File: src/rtl/avr_dmem_arbiter.sv
// AVR data-memory arbiter: the CPU always wins the single memory port, and
// DMA requests slip into the idle cycles. A blocked DMA request is tracked
// so that long waits raise a sticky starvation flag. A saturating counter
// records how many DMA accesses have been issued.
module avr_dmem_arbiter #(
  parameter int unsigned STARVE_LIMIT = 64
) (
  input  logic        clk,
  input  logic        reset,
  input  logic [15:0] cpu_addr,
  input  logic        cpu_wen,
  input  logic        cpu_ren,
  input  logic [7:0]  cpu_wdata,
  output logic [7:0]  cpu_rdata,
  input  logic        dma_req,
  input  logic        dma_we,
  input  logic [15:0] dma_addr,
  input  logic [7:0]  dma_wdata,
  output logic        dma_gnt,
  output logic        dma_rvalid,
  output logic [7:0]  dma_rdata,
  output logic [15:0] mem_addr,
  output logic        mem_wen,
  output logic        mem_ren,
  output logic [7:0]  mem_wdata,
  input  logic [7:0]  mem_rdata,
  output logic        starve,
  output logic [15:0] gnt_count
);

  localparam logic [0:0]  IDLE    = 1'b0;
  localparam logic [0:0]  WAIT    = 1'b1;
  localparam logic [15:0] LIMIT16 = 16'(STARVE_LIMIT);
  localparam logic [15:0] SAT16   = 16'hFFFF;

  logic [0:0]  state;
  logic [0:0]  state_next;
  logic [15:0] wait_cnt;
  logic [15:0] wait_next;
  logic [15:0] addr_hold;
  logic [7:0]  wdata_hold;
  logic        rvalid_q;
  logic        starve_q;
  logic [15:0] gnt_cnt_q;
  logic        cpu_active;
  logic        dma_access;

  assign cpu_active = cpu_wen | cpu_ren;
  assign dma_access = ~cpu_active & dma_req;

  // Read data goes straight back to both masters; only the valid strobe
  // tells the DMA side that the byte belongs to it. The strobe is masked
  // while reset is low so a read granted just before reset never shows up.
  assign cpu_rdata  = mem_rdata;
  assign dma_rdata  = mem_rdata;
  assign dma_rvalid = rvalid_q & reset;
  assign starve     = starve_q;
  assign gnt_count  = gnt_cnt_q;

  // Memory port mux: CPU first, then DMA, otherwise park on the last address/data.
  always_comb begin
    dma_gnt   = reset & dma_access;
    mem_addr  = addr_hold;
    mem_wdata = wdata_hold;
    mem_wen   = 1'b0;
    mem_ren   = 1'b0;
    if (cpu_active) begin
      mem_addr  = cpu_addr;
      mem_wdata = cpu_wdata;
      mem_wen   = reset & cpu_wen;
      mem_ren   = reset & cpu_ren;
    end else if (dma_req) begin
      mem_addr  = dma_addr;
      mem_wdata = dma_wdata;
      mem_wen   = reset & dma_we;
      mem_ren   = reset & ~dma_we;
    end
  end

  // Wait tracking: a DMA request blocked by the CPU moves to WAIT and stays
  // there until it is served or (illegally) withdrawn.
  always_comb begin
    state_next = IDLE;
    case (state)
      IDLE:    state_next = (dma_req & cpu_active) ? WAIT : IDLE;
      WAIT:    state_next = (dma_req & cpu_active) ? WAIT : IDLE;
      default: state_next = IDLE;
    endcase
    wait_next = wait_cnt;
    if (state_next == IDLE) begin
      wait_next = 16'h0000;
    end else if ((state == WAIT) && cpu_active && (wait_cnt != SAT16)) begin
      wait_next = wait_cnt + 16'h0001;
    end
  end

  // State, counters, flags and the parked address/data registers.
  always_ff @(posedge clk) begin
    if (!reset) begin
      state      <= IDLE;
      wait_cnt   <= 16'h0000;
      starve_q   <= 1'b0;
      rvalid_q   <= 1'b0;
      gnt_cnt_q  <= 16'h0000;
      addr_hold  <= 16'h0000;
      wdata_hold <= 8'h00;
    end else begin
      state    <= state_next;
      wait_cnt <= wait_next;
      starve_q <= starve_q | (wait_next == LIMIT16);
      rvalid_q <= dma_gnt & ~dma_we;
      if (dma_gnt && (gnt_cnt_q != SAT16)) begin
        gnt_cnt_q <= gnt_cnt_q + 16'h0001;
      end
      if (cpu_active | dma_req) begin
        addr_hold  <= mem_addr;
        wdata_hold <= mem_wdata;
      end
    end
  end

endmodule

File: config.mk
export PLATFORM = ihp-sg13g2
export DESIGN_NAME = avr_dmem_arbiter
export DESIGN_NICKNAME = d
export VERILOG_FILES = /design/src/rtl/avr_dmem_arbiter.sv
export SDC_FILE = /design/constraint.sdc
export NUM_CORES = 1
export LEC_CHECK = 0
export CORE_ASPECT_RATIO = 1.25
export CORE_MARGIN = 20
export CORE_UTILIZATION = 57
export DETAILED_ROUTE_END_ITERATION = 10
export DONT_BUFFER_PORTS = 1
export PLACE_DENSITY = 0.78
export SYNTH_ARGS = -nofsm -noshare
export SYNTH_HDL_FRONTEND = slang
export SYNTH_SLANG_ARGS = --single-unit
export TNS_END_PERCENT = 10
File: constraint.sdc
create_clock -name clk -period 1.35 [get_ports clk]
set_clock_uncertainty 0.1 [all_clocks]
set_input_delay 0.2025 -clock clk [delete_from_list [all_inputs] [get_ports clk]]
set_output_delay 0.2025 -clock clk [all_outputs]
set_load 0.01 [all_outputs]
* Yosys cells after proc, flatten, opt, wreduce, memory -nomap -nowiden
Cells that the tools add are included.
** Word-level totals
- Register bits after elaboration :: 59
- Bits of input ports :: 62
- Logic and storage cells :: 40
** Cells by class
- $add $sub $neg :: 2
- Equality and inequality tests :: 3
- Muxes and demuxes :: 11
- Bitwise operators :: 14
- Reductions and logical operators :: 3
** Operators by type and width (number)
- 16-bit 2-to-1 mux :: 4
- 16-bit by 1-bit adder with 16-bit output, second input constant :: 2
- 16-bit != test, second input constant :: 2
- 16-bit by 7-bit equality test with 1-bit output, second input constant :: 1
- 8-bit 2-to-1 mux :: 2
- 1-bit bitwise AND :: 9
- 1-bit 2-to-1 mux :: 5
- 1-bit logical AND :: 3
- 1-bit OR :: 3
- 1-bit NOT :: 2

* Logic depth before layout (Yosys ltp)
Gate-level depths: netlist of the first run.
- Word-level depth :: 7
- Gate-level depth with buffers :: 8

* Worst setup path after synthesis of the first run
Ideal clock, no wire load.
- Kind :: register to register
- From :: reg gnt_cnt_q[2], in the netlist gnt_count[2]
- To :: reg gnt_cnt_q[11], in the netlist gnt_count[11]
- Setup time :: 0.117 ns
- Arrival :: 1.110 ns
- Slack :: 0.023 ns
- Cell stages (with the launch flop) :: 7
- Buffers on the path :: 0
- Cell sequence :: dfrbpq_1 > and4_1 > nand4_1 > nor2_2 > nand4_1 > xnor2_1 > and2_1
** Between the ends
- Cells in the longest elaborated chain, start to end :: 2
- Elaborated cells on any way between the ends :: 3
** RTL lines
- start: declaration :: RTL line 44 : logic [15:0] gnt_cnt_q;
- start signal: assignment :: RTL line 113 : gnt_cnt_q <= gnt_cnt_q + 16'h0001;
- branches (longest 2 deep; another with 16-bit by 1-bit adder with 16-bit output)
Parallel ways; which one is timed is not known.
A chain may end at the register's enable or synchronous reset.

* Worst setup path in the final report of the first run
- From :: reg wait_cnt[7]
- To :: reg starve_q, in the netlist starve
** Between the ends
- Cells in the longest elaborated chain, start to end :: 6
- Elaborated cells on any way between the ends :: 7
** RTL lines
- start: declaration :: RTL line 38 : logic [15:0] wait_cnt;
- start signal: assignment :: RTL line 109 : wait_cnt <= wait_next;
- branches (longest 2 deep; another with 16-bit by 1-bit adder with 16-bit output)
- 16-bit 2-to-1 mux (*) :: RTL line 92 : end else if ((state == WAIT) && cpu_active && (wait_cnt != SAT16)) begin
- 16-bit 2-to-1 mux (*) :: RTL line 90 : if (state_next == IDLE) begin
- 16-bit by 7-bit equality test with 1-bit output (*) :: RTL line 110 : starve_q <= starve_q | (wait_next == LIMIT16);
- 1-bit OR (*) :: RTL line 110
- end signal: assignment :: RTL line 110
- end: declaration :: RTL line 43 : logic starve_q;
Every way passes the cells marked *.

==> results of run 1 <==
## per-stage QoR
step / setup WS, ns / total power [mW] / hold WS, ns / TNS, ns
2_1_floorplan: 0.0229 / 2.66 / 0.166 / 0
3_3_place_gp: 0.0345 / 2.69 / 0.172 / 0
3_5_place_dp: -0.00990 / 2.70 / 0.172 / -0.0180
4_1_cts: 0.00729 / 4.16 / 0.0107 / 0
5_1_grt: -0.0660 / 4.28 / 0.0102 / -0.357
6_report: -0.0156 / 4.16 / 0.0165 / -0.0156
## cells by family (layout without fill, tap and decap cells)
kind of cell	Yosys count	count (layout)	synth area share, %
XOR/XNOR	20	20	4.73
AND/OR/NAND/NOR	188	188	27.8
AO/OA/AOI/OAI	95	95	14.4
flip-flops	59	59	47.1
other	1	59	0.118
buffers and inverters	52	139	5.77
## placed cells by master (no fill, tap or decap), types with 14 or more instances in the layout
cell type / netlist / routed
tiehi: 1 / 59
xnor2_1: 14 / 14
dfrbpq_1: 59 / 55
nor2b_1: 54 / 53
nand4_1: 15 / 15
inv_1: 13 / 18
and2_1: 20 / 19
buf_8: 0 / 19
o21ai_1: 57 / 57
buf_2: 0 / 23
dlygate4sd3_1: 0 / 20
nor2_1: 21 / 21
a21oi_1: 32 / 32
nand2_1: 39 / 38
buf_1: 39 / 56
## area by class of cell
class / count / area [um2]
fill: 427 / 2350
clock buffer: 17 / 392
timing repair buffer: 104 / 1040
sequential: 59 / 2900
inverter: 13 / 70.8
tie: 59 / 428
multi-input combinational: 303 / 2900
clock inverter: 5 / 27.2
## final timing paths
| check | end | depth (start not counted) | slack, ns | startpoint |
|---|---|---|---|---|
| setup / recovery | starve | 7 | -0.02 | wait_cnt[7] |
| hold / removal | wdata_hold[5] | 3 | 0.02 | dma_wdata[5] |
| setup reg to reg | starve | 7 | -0.02 | wait_cnt[7] |
| hold reg to reg | wait_cnt[7] | 2 | 0.21 | wait_cnt[7] |
## flip-flops by register name, indices dropped and copies added (netlist names)
signal,flops
wait_cnt,16
addr_hold,16
starve,1
rvalid_q,1
wdata_hold,8
state,1
gnt_count,16
## tightest hold or removal path, stage by stage
cell and delay, ns:
a21oi_1 0.07, o21ai_1 0.07, nor2b_1 0.08
## per-layer routing
metal	GRT usage [%]	routed length, um	vias to the layer above
Metal1	-	-	1655
Metal5	0	18	-
Metal4	0.322	841	2
Metal2	25.3	7530	1458
Metal3	12.2	5440	151
## power groups by stage
stage / clock, mW / sequential (mW) / combinational, mW
4_1_cts: 1.44 / 2.44 / 0.289
3_5_place_dp: 0 / 2.46 / 0.236
6_report: 1.42 / 2.44 / 0.301
3_3_place_gp: 0 / 2.46 / 0.229
5_1_grt: 1.51 / 2.44 / 0.333
2_1_floorplan: 0 / 2.45 / 0.202
## repair_timing
item                                    4_1_cts  5_1_grt
endpoints found under the setup margin        4       26
pin swaps                                     3       16
setup buffers                                 2        9
resized for setup                             2       12
hold endpoints to repair                     44        0
hold buffers                                 20        0
==> flow_summary.toml, run 1 <==
[status]
status = "finished, violations left"
violations = "fanout limit, setup timing"

[power_and_ir_drop]
leakagePower_nw = 198
netSwitchingFraction_pct = 16.7
p_per_area_nw_per_um2 = 536
ir_drop_v = 0.00646
switching_power_mw = 0.693
p_seq_share_pct = 58.6
p_clk_share_pct = 34.1
p_comb_share_pct = 7.2
intPower_mw = 3.47

[hold_path]
worstHoldPathType = "input pin to flip-flop"

[synthesis]
synth_top_area_share_pct = 47.1
ys_types = 30
synth_commonest_cells = "dfrbpq_1, o21ai_1, nor2b_1"
synth_ff_type = "dfrbpq_1"
syn_inst = 415
yosysSeqAreaShare_pct = 47.1
avgSynthCellArea_um2 = 14.8
syn-cell-area_um2 = 6130
ys_top_cells_by_area = "dfrbpq_1, o21ai_1, nor2b_1"
synth_top_cell_by_area = "dfrbpq_1"
ys_ff_latch = 59
synth_most_common_cell = "dfrbpq_1"
yosys_warnings = 1

[die]
chipWidth_um = 133
nWellTaps = 0
dieHeight_um = 156
initial_core_util_pct = 60.7
dieArea_um2 = 20700
io_pins = 123
fp.coreArea_um2 = 10100
rows = 29

[clocking]
cts_sinks = 59
tritoncts = "built"
cts.path.max_buffers = 2
cts_made_buffers = 17
path_clk_slew_ns = 0.03
worstSkewPairLatency_ns = 0.33
htree_levels = 4
cts-root-buf = "buf_4"

[setup_path]
cp_slowest_stage_delay_ns = 0.19
end_kind = "flip-flop"
critPathMaxFanout = 5
cp_num_buf_inv = 1
crit_path_start_kind = "flip-flop"
critPathKind = "flip-flop to flip-flop"
crit_top_cell = "nand4_1"
crit_chain = "nand4_1, buf_2, or3_1, nand2_2, xor2_1, nand4_1, o21ai_1"
crit_arrival_ns = 1.47
critPathTopFamily = "simple AND/OR/NAND/NOR gates"
crit_slowest_cell = "dfrbpq_1"
cp.required_ns = 1.45

[global_routing]
grt_pass1_wl_um = 20300
grt-ovfl-total = 0
antenna_found_initial = 0
grt_usage_pct = 9.02
grt_pass1_vias = 3025
grt_max_degree = 54

[drt]
viasPerCell = 5.83
ant_nets = 0
drt_pre_antenna_iters = 4
routed_wl_um = 13800
via_count = 3266
drt_iter0_drc = 252
wl_per_cell_um = 24.7
remaining_drc_errors = 0

[timing]
rsz0062_at_grt = "true"
hold_viol = 0
relSlewSlack_pct = 89.8
drv_fanout = 1
maxSlewViolCount = 0
worst_slack_ns = -0.0156
setup_viol = 1
post-route-min-period_ns = 1.37
worst_pin_slew_ns = 0.257
fin_crit_sh_pct = 101
fmax_mhz = 732

[cells_and_area]
diodes = 0
design_area_um2 = 7760
layout-drive-gt1-share_pct = 10.5
nNetsFinal = 619
final_cells = 560
finish.utilization_pct = 76.8
syn2layout_area_growth_pct = 26.5

[run]
max_cap_viol_count = 0

[placement]
gp_congestion = 0.576
place_inst = 500
port_buffers = 0
place_hpwl_um = 9670
placedInstanceArea_um2 = 6810
No activity file was read; power rests on OpenSTA's default activity.
==> run 2, diff against run 1 <==
--- a/config.mk
+++ b/config.mk
@@ -14,4 +14,4 @@
 export SYNTH_ARGS = -nofsm -noshare
 export SYNTH_HDL_FRONTEND = slang
 export SYNTH_SLANG_ARGS = --single-unit
-export TNS_END_PERCENT = 10
+export TNS_END_PERCENT = 100
==> run 2 against run 1 <==
The run still ends with fanout limit, setup timing unresolved; total power is essentially flat; setup slack better by 0.0022 ns; combinational power barely moved; sequential share of layout area is 0.19 points lower; die area unchanged; sequential power about the same; clock power about the same; critical path type unchanged; largest cell class unchanged; largest power group unchanged.
==> flow_summary.toml, run 2 (same netlist as run 1, synthesis figures left out) <==
[status]
status = "finished, violations left"
violations = "fanout limit, setup timing"

[placement]
placedInstanceArea_um2 = 6810
gp_congestion = 0.576
place_hpwl_um = 9670
port_buffers = 0
dp_slack_ns = -0.00990

[drt]
viasPerCell = 5.91
wl_per_cell_um = 25.0
remaining_drc_errors = 0
drt_iter0_drc = 236
wl_metal2_um = 7570
routed_wl_um = 14100
drt_pre_antenna_iters = 5
dr_wl_metal3_um = 5600
via_count = 3344
ant_nets = 0
wl_metal4_um = 953

[timing]
hold_viol = 0
maxSlewViolCount = 0
setup_viol = 2
rsz0062_at_grt = "true"
worst_slack_ns = -0.0135
fmax_mhz = 733
tns_ns = -0.0138
post-route-min-period_ns = 1.36
relSlewSlack_pct = 89.8
drv_fanout = 1
worst_pin_slew_ns = 0.256
fin_crit_sh_pct = 101

[setup_path]
cp.required_ns = 1.45
crit_slowest_cell = "dfrbpq_1"
rr_worst_depth = 7
crit_arrival_ns = 1.47
crit_path_start_kind = "flip-flop"
cp_slowest_stage_delay_ns = 0.19
crit_top_cell = "nand4_1"
end_kind = "flip-flop"
crit_chain = "nand4_1, buf_2, or3_1, nand2_2, xor2_1, nand4_1, o21ai_1"
critPathKind = "flip-flop to flip-flop"
critPathMaxFanout = 5

[power_and_ir_drop]
netSwitchingFraction_pct = 16.6
ir_drop_v = 0.00645
p_seq_share_pct = 58.7
p_clk_share_pct = 34.0
intPower_mw = 3.47
p_comb_share_pct = 7.3
leakagePower_nw = 196
switching_power_mw = 0.690
p_per_area_nw_per_um2 = 533

[cells_and_area]
design_area_um2 = 7800
nNetsFinal = 625
layout_common_cells = "buf_1, tiehi, o21ai_1"
layout-drive-gt1-share_pct = 10.6
syn2layout_area_growth_pct = 27.2
diodes = 0
layout_commonest_cell = "buf_1"

[hold_path]
worstHoldPathType = "input pin to flip-flop"
hold_depth = 3

[die]
initial_core_util_pct = 60.7
chipWidth_um = 133
dieArea_um2 = 20700
dieHeight_um = 156
io_pins = 123
nWellTaps = 0
rows = 29
fp.coreArea_um2 = 10100

[global_routing]
antenna_found_initial = 0
grt_max_degree = 54
grt_pass1_vias = 3025
grt-ovfl-total = 0
grt_usage_pct = 9.02
grt_pass1_wl_um = 20300

[clocking]
tritoncts = "built"
worstSkewPairLatency_ns = 0.33
cts_made_buffers = 17
cts_sinks = 59
path_clk_slew_ns = 0.03
htree_levels = 4
cts.path.max_buffers = 2
cts-root-buf = "buf_4"

[run]
max_cap_viol_count = 0
## run 2: cell types whose count changed in the layout (fill, tap and decap cells not counted)
cell	previous run	this run
dfrbpq_1	55	54
buf_1	56	62
dfrbpq_2	4	5
## run 2: stage by stage
step	hold slack, ns	power, mW	std cells	util, %
6_report	0.0190	4.16	566	77.2
5_1_grt	0.0102	4.28	566	77.2
4_1_cts	0.0107	4.16	544	75.1
3_5_place_dp	0.172	2.70	500	67.5
3_3_place_gp	0.172	2.69	499	67.4
2_1_floorplan	0.166	2.66	473	-
## run 2: what timing repair did
action                                  4_1_cts  5_1_grt
hold buffers                                 20        0
pin swaps                                     3       20
gates resized for setup                       2       13
endpoints found under the hold margin        44        0
endpoints found under the setup margin        4       26
setup buffers                                 2       15
## run 2: area by class of cell
cell class,instances,area [um2]
timing repair buffer,110,1090
sequential,59,2900
fill,421,2300
inverter,13,70.8
multi-input combinational,303,2900
clock inverter,5,27.2
tie,59,428
clock buffer,17,392
## run 2: metal layers
metal | part of all wire, % | global-route usage [%]
Metal5 | 0.19 | 0
Metal4 | 6.7 | 0.322
Metal3 | 40 | 12.2
Metal2 | 53 | 25.3
## run 2: final timing paths
check	end	start	slack [ns]
worst max-delay path	starve	wait_cnt[7]	-0.01
worst min-delay path	wdata_hold[5]	dma_wdata[5]	0.02
worst max register to register	starve	wait_cnt[7]	-0.01
worst min register to register	wait_cnt[7]	wait_cnt[7]	0.21
## run 2: power by group through the flow
stage	Clock, mW	Sequential [mW]	Combinational, mW
floorplan	0	2.45	0.202
global placement	0	2.46	0.229
detailed placement	0	2.46	0.236
CTS	1.44	2.44	0.289
global route	1.51	2.44	0.334
finish	1.42	2.44	0.302
## run 2: worst max-delay path: cells and delay by family, from the launching register on
family,cells,cell delay (ns)
compound gates,1,0.10
xor+xnor,1,0.15
buf+inv,1,0.15
flops,1,0.19
simple gates,4,0.55
==> run 3, diff against run 2 <==
--- a/config.mk
+++ b/config.mk
@@ -5,12 +5,12 @@
 export SDC_FILE = /design/constraint.sdc
 export NUM_CORES = 1
 export LEC_CHECK = 0
+export CAP_MARGIN = 10
 export CORE_ASPECT_RATIO = 1.25
 export CORE_MARGIN = 20
-export CORE_UTILIZATION = 57
+export CORE_UTILIZATION = 45
 export DETAILED_ROUTE_END_ITERATION = 10
 export DONT_BUFFER_PORTS = 1
-export PLACE_DENSITY = 0.78
 export SYNTH_ARGS = -nofsm -noshare
 export SYNTH_HDL_FRONTEND = slang
 export SYNTH_SLANG_ARGS = --single-unit
==> run 3 against run 2 <==
Sequential power about the same; critical path depth increased by 2; critical path type unchanged; the run ends with fanout limit unresolved; largest power group unchanged; global-route usage is 1.9 points lower; register-to-register slack better by 0.04 ns; count of clock-buffer cells in the layout unchanged.
==> flow_summary.toml, run 3 (same netlist as run 1, synthesis figures left out) <==
[status]
status = "finished, violations left"
violations = "fanout limit"

[setup_path]
cp.required_ns = 1.46
critPathMaxFanout = 6
crit_arrival_ns = 1.43
critPathKind = "flip-flop to flip-flop"
worstReg2RegEnd = "wait_cnt[3]"
end_kind = "flip-flop"
critPathCapture = "wait_cnt[3]"
rrSetupSlack_ns = 0.03
worstSetupStartpoint = "wait_cnt[3]"
crit_path_start_kind = "flip-flop"
rr_worst_depth = 9
rr_startpoint = "wait_cnt[3]"

[hold_path]
worstHoldPathType = "input pin to flip-flop"
hold_depth = 3

[timing]
drv_fanout = 1
maxSlewViolCount = 0
relSlewSlack_pct = 91.5
setup_viol = 0
whs_ns = 0.0107
rsz0062_at_grt = "true"
post-route-min-period_ns = 1.32
worst_pin_slew_ns = 0.214
hold_viol = 0
fmax_mhz = 758
fin_crit_sh_pct = 97.8
worst_slack_ns = 0.0300

[placement]
gp_congestion = 0.531
place_hpwl_um = 9290
port_buffers = 0
placedInstanceArea_um2 = 6870
dp_slack_ns = 0.0233

[drt]
wl_metal2_um = 7590
wl_per_cell_um = 22.7
remaining_drc_errors = 0
viasPerCell = 5.46
via_count = 3087
drt_pre_antenna_iters = 4
drt_iter0_drc = 165
dr_wl_metal3_um = 4860
wl_metal4_um = 355
ant_nets = 0
routed_wl_um = 12800
top_layer_used = "Metal4"

[global_routing]
grt_pass1_wl_um = 19500
grt_max_degree = 54
grt_usage_pct = 7.07
grt_pass1_vias = 3040
grt-ovfl-total = 0
antenna_found_initial = 0

[cells_and_area]
layout_commonest_cell = "buf_1"
layout_common_cells = "buf_1, tiehi, o21ai_1"
finish.utilization_pct = 60.1
syn2layout_area_growth_pct = 27.4
nNetsFinal = 624
diodes = 0
design_area_um2 = 7810
layout-drive-gt1-share_pct = 9.03

[power_and_ir_drop]
ir_drop_v = 0.00532
leakagePower_nw = 362
p_per_area_nw_per_um2 = 530

[clocking]
htree_levels = 4
cts.path.max_buffers = 2
cts_made_buffers = 17
tritoncts = "built"
cts_sinks = 59
cts-root-buf = "buf_4"
path_clk_slew_ns = 0.03
worstSkewPairLatency_ns = 0.33

[die]
dieArea_um2 = 24600
nWellTaps = 0
dieHeight_um = 171
initial_core_util_pct = 47.2
io_pins = 123
chipWidth_um = 144
fp.coreArea_um2 = 13000
rows = 33

[run]
max_cap_viol_count = 0
## run 3: worst min path at each step
| stage | startpoint | end | slack (ns) |
|---|---|---|---|
| 6_report | dma_req | wait_cnt[3] | 0.01 |
| 5_1_grt | dma_addr[2] | addr_hold[2] | 0.006 |
| 4_1_cts | dma_addr[10] | addr_hold[10] | 0.008 |
| 3_5_place_dp | dma_we | rvalid_q | 0.19 |
| 3_3_place_gp | dma_we | rvalid_q | 0.19 |
| 2_1_floorplan | dma_we | rvalid_q | 0.17 |
## run 3: metal layers
metal / GRT usage [%] / vias to the layer above
Metal3: 9.62 / 62
Metal2: 20.1 / 1357
Metal4: 0.0192 / 0
Metal1: - / 1668
Metal5: 0 / -
## run 3: power breakdown
| group | total, mW | internal (mW) | switching, mW |
|---|---|---|---|
| sequential | 2.44 | 2.42 | 0.0147 |
| combinational | 0.301 | 0.149 | 0.152 |
| clock | 1.41 | 0.901 | 0.506 |
| total | 4.15 | 3.47 | 0.673 |
## run 3: layout make-up
cell class	count	area (um2)
Fill cell	723	5180
Timing Repair Buffer	109	1110
Clock inverter	5	27.2
Multi-Input combinational cell	303	2890
Sequential cell	59	2900
Tie cell	59	428
Inverter	13	70.8
Clock buffer	17	392
## run 3: metrics by stage
stage / total power [mW] / std cells / setup TNS [ns]
after floorplan: 2.66 / 473 / 0
after global placement: 2.69 / 505 / 0
after detailed placement: 2.70 / 505 / 0
after CTS: 4.17 / 550 / 0
after global routing: 4.28 / 565 / -0.270
final: 4.15 / 565 / 0
## run 3: timing repair
action,in CTS,in global routing
setup endpoints to repair,0,15
gates resized for setup,0,9
hold endpoints to repair,43,0
hold buffers,23,0
setup buffers,0,8
## run 3: critical path, cell delays in order, from the launching register on
cell and delay (ns):
dfrbpq_1 0.19, nand4_1 0.11, buf_2 0.13, or4_1 0.22, nor2b_2 0.10, buf_1 0.08
buf_2 0.08, nand2_2 0.04, xor2_1 0.10, nor2_1 0.05
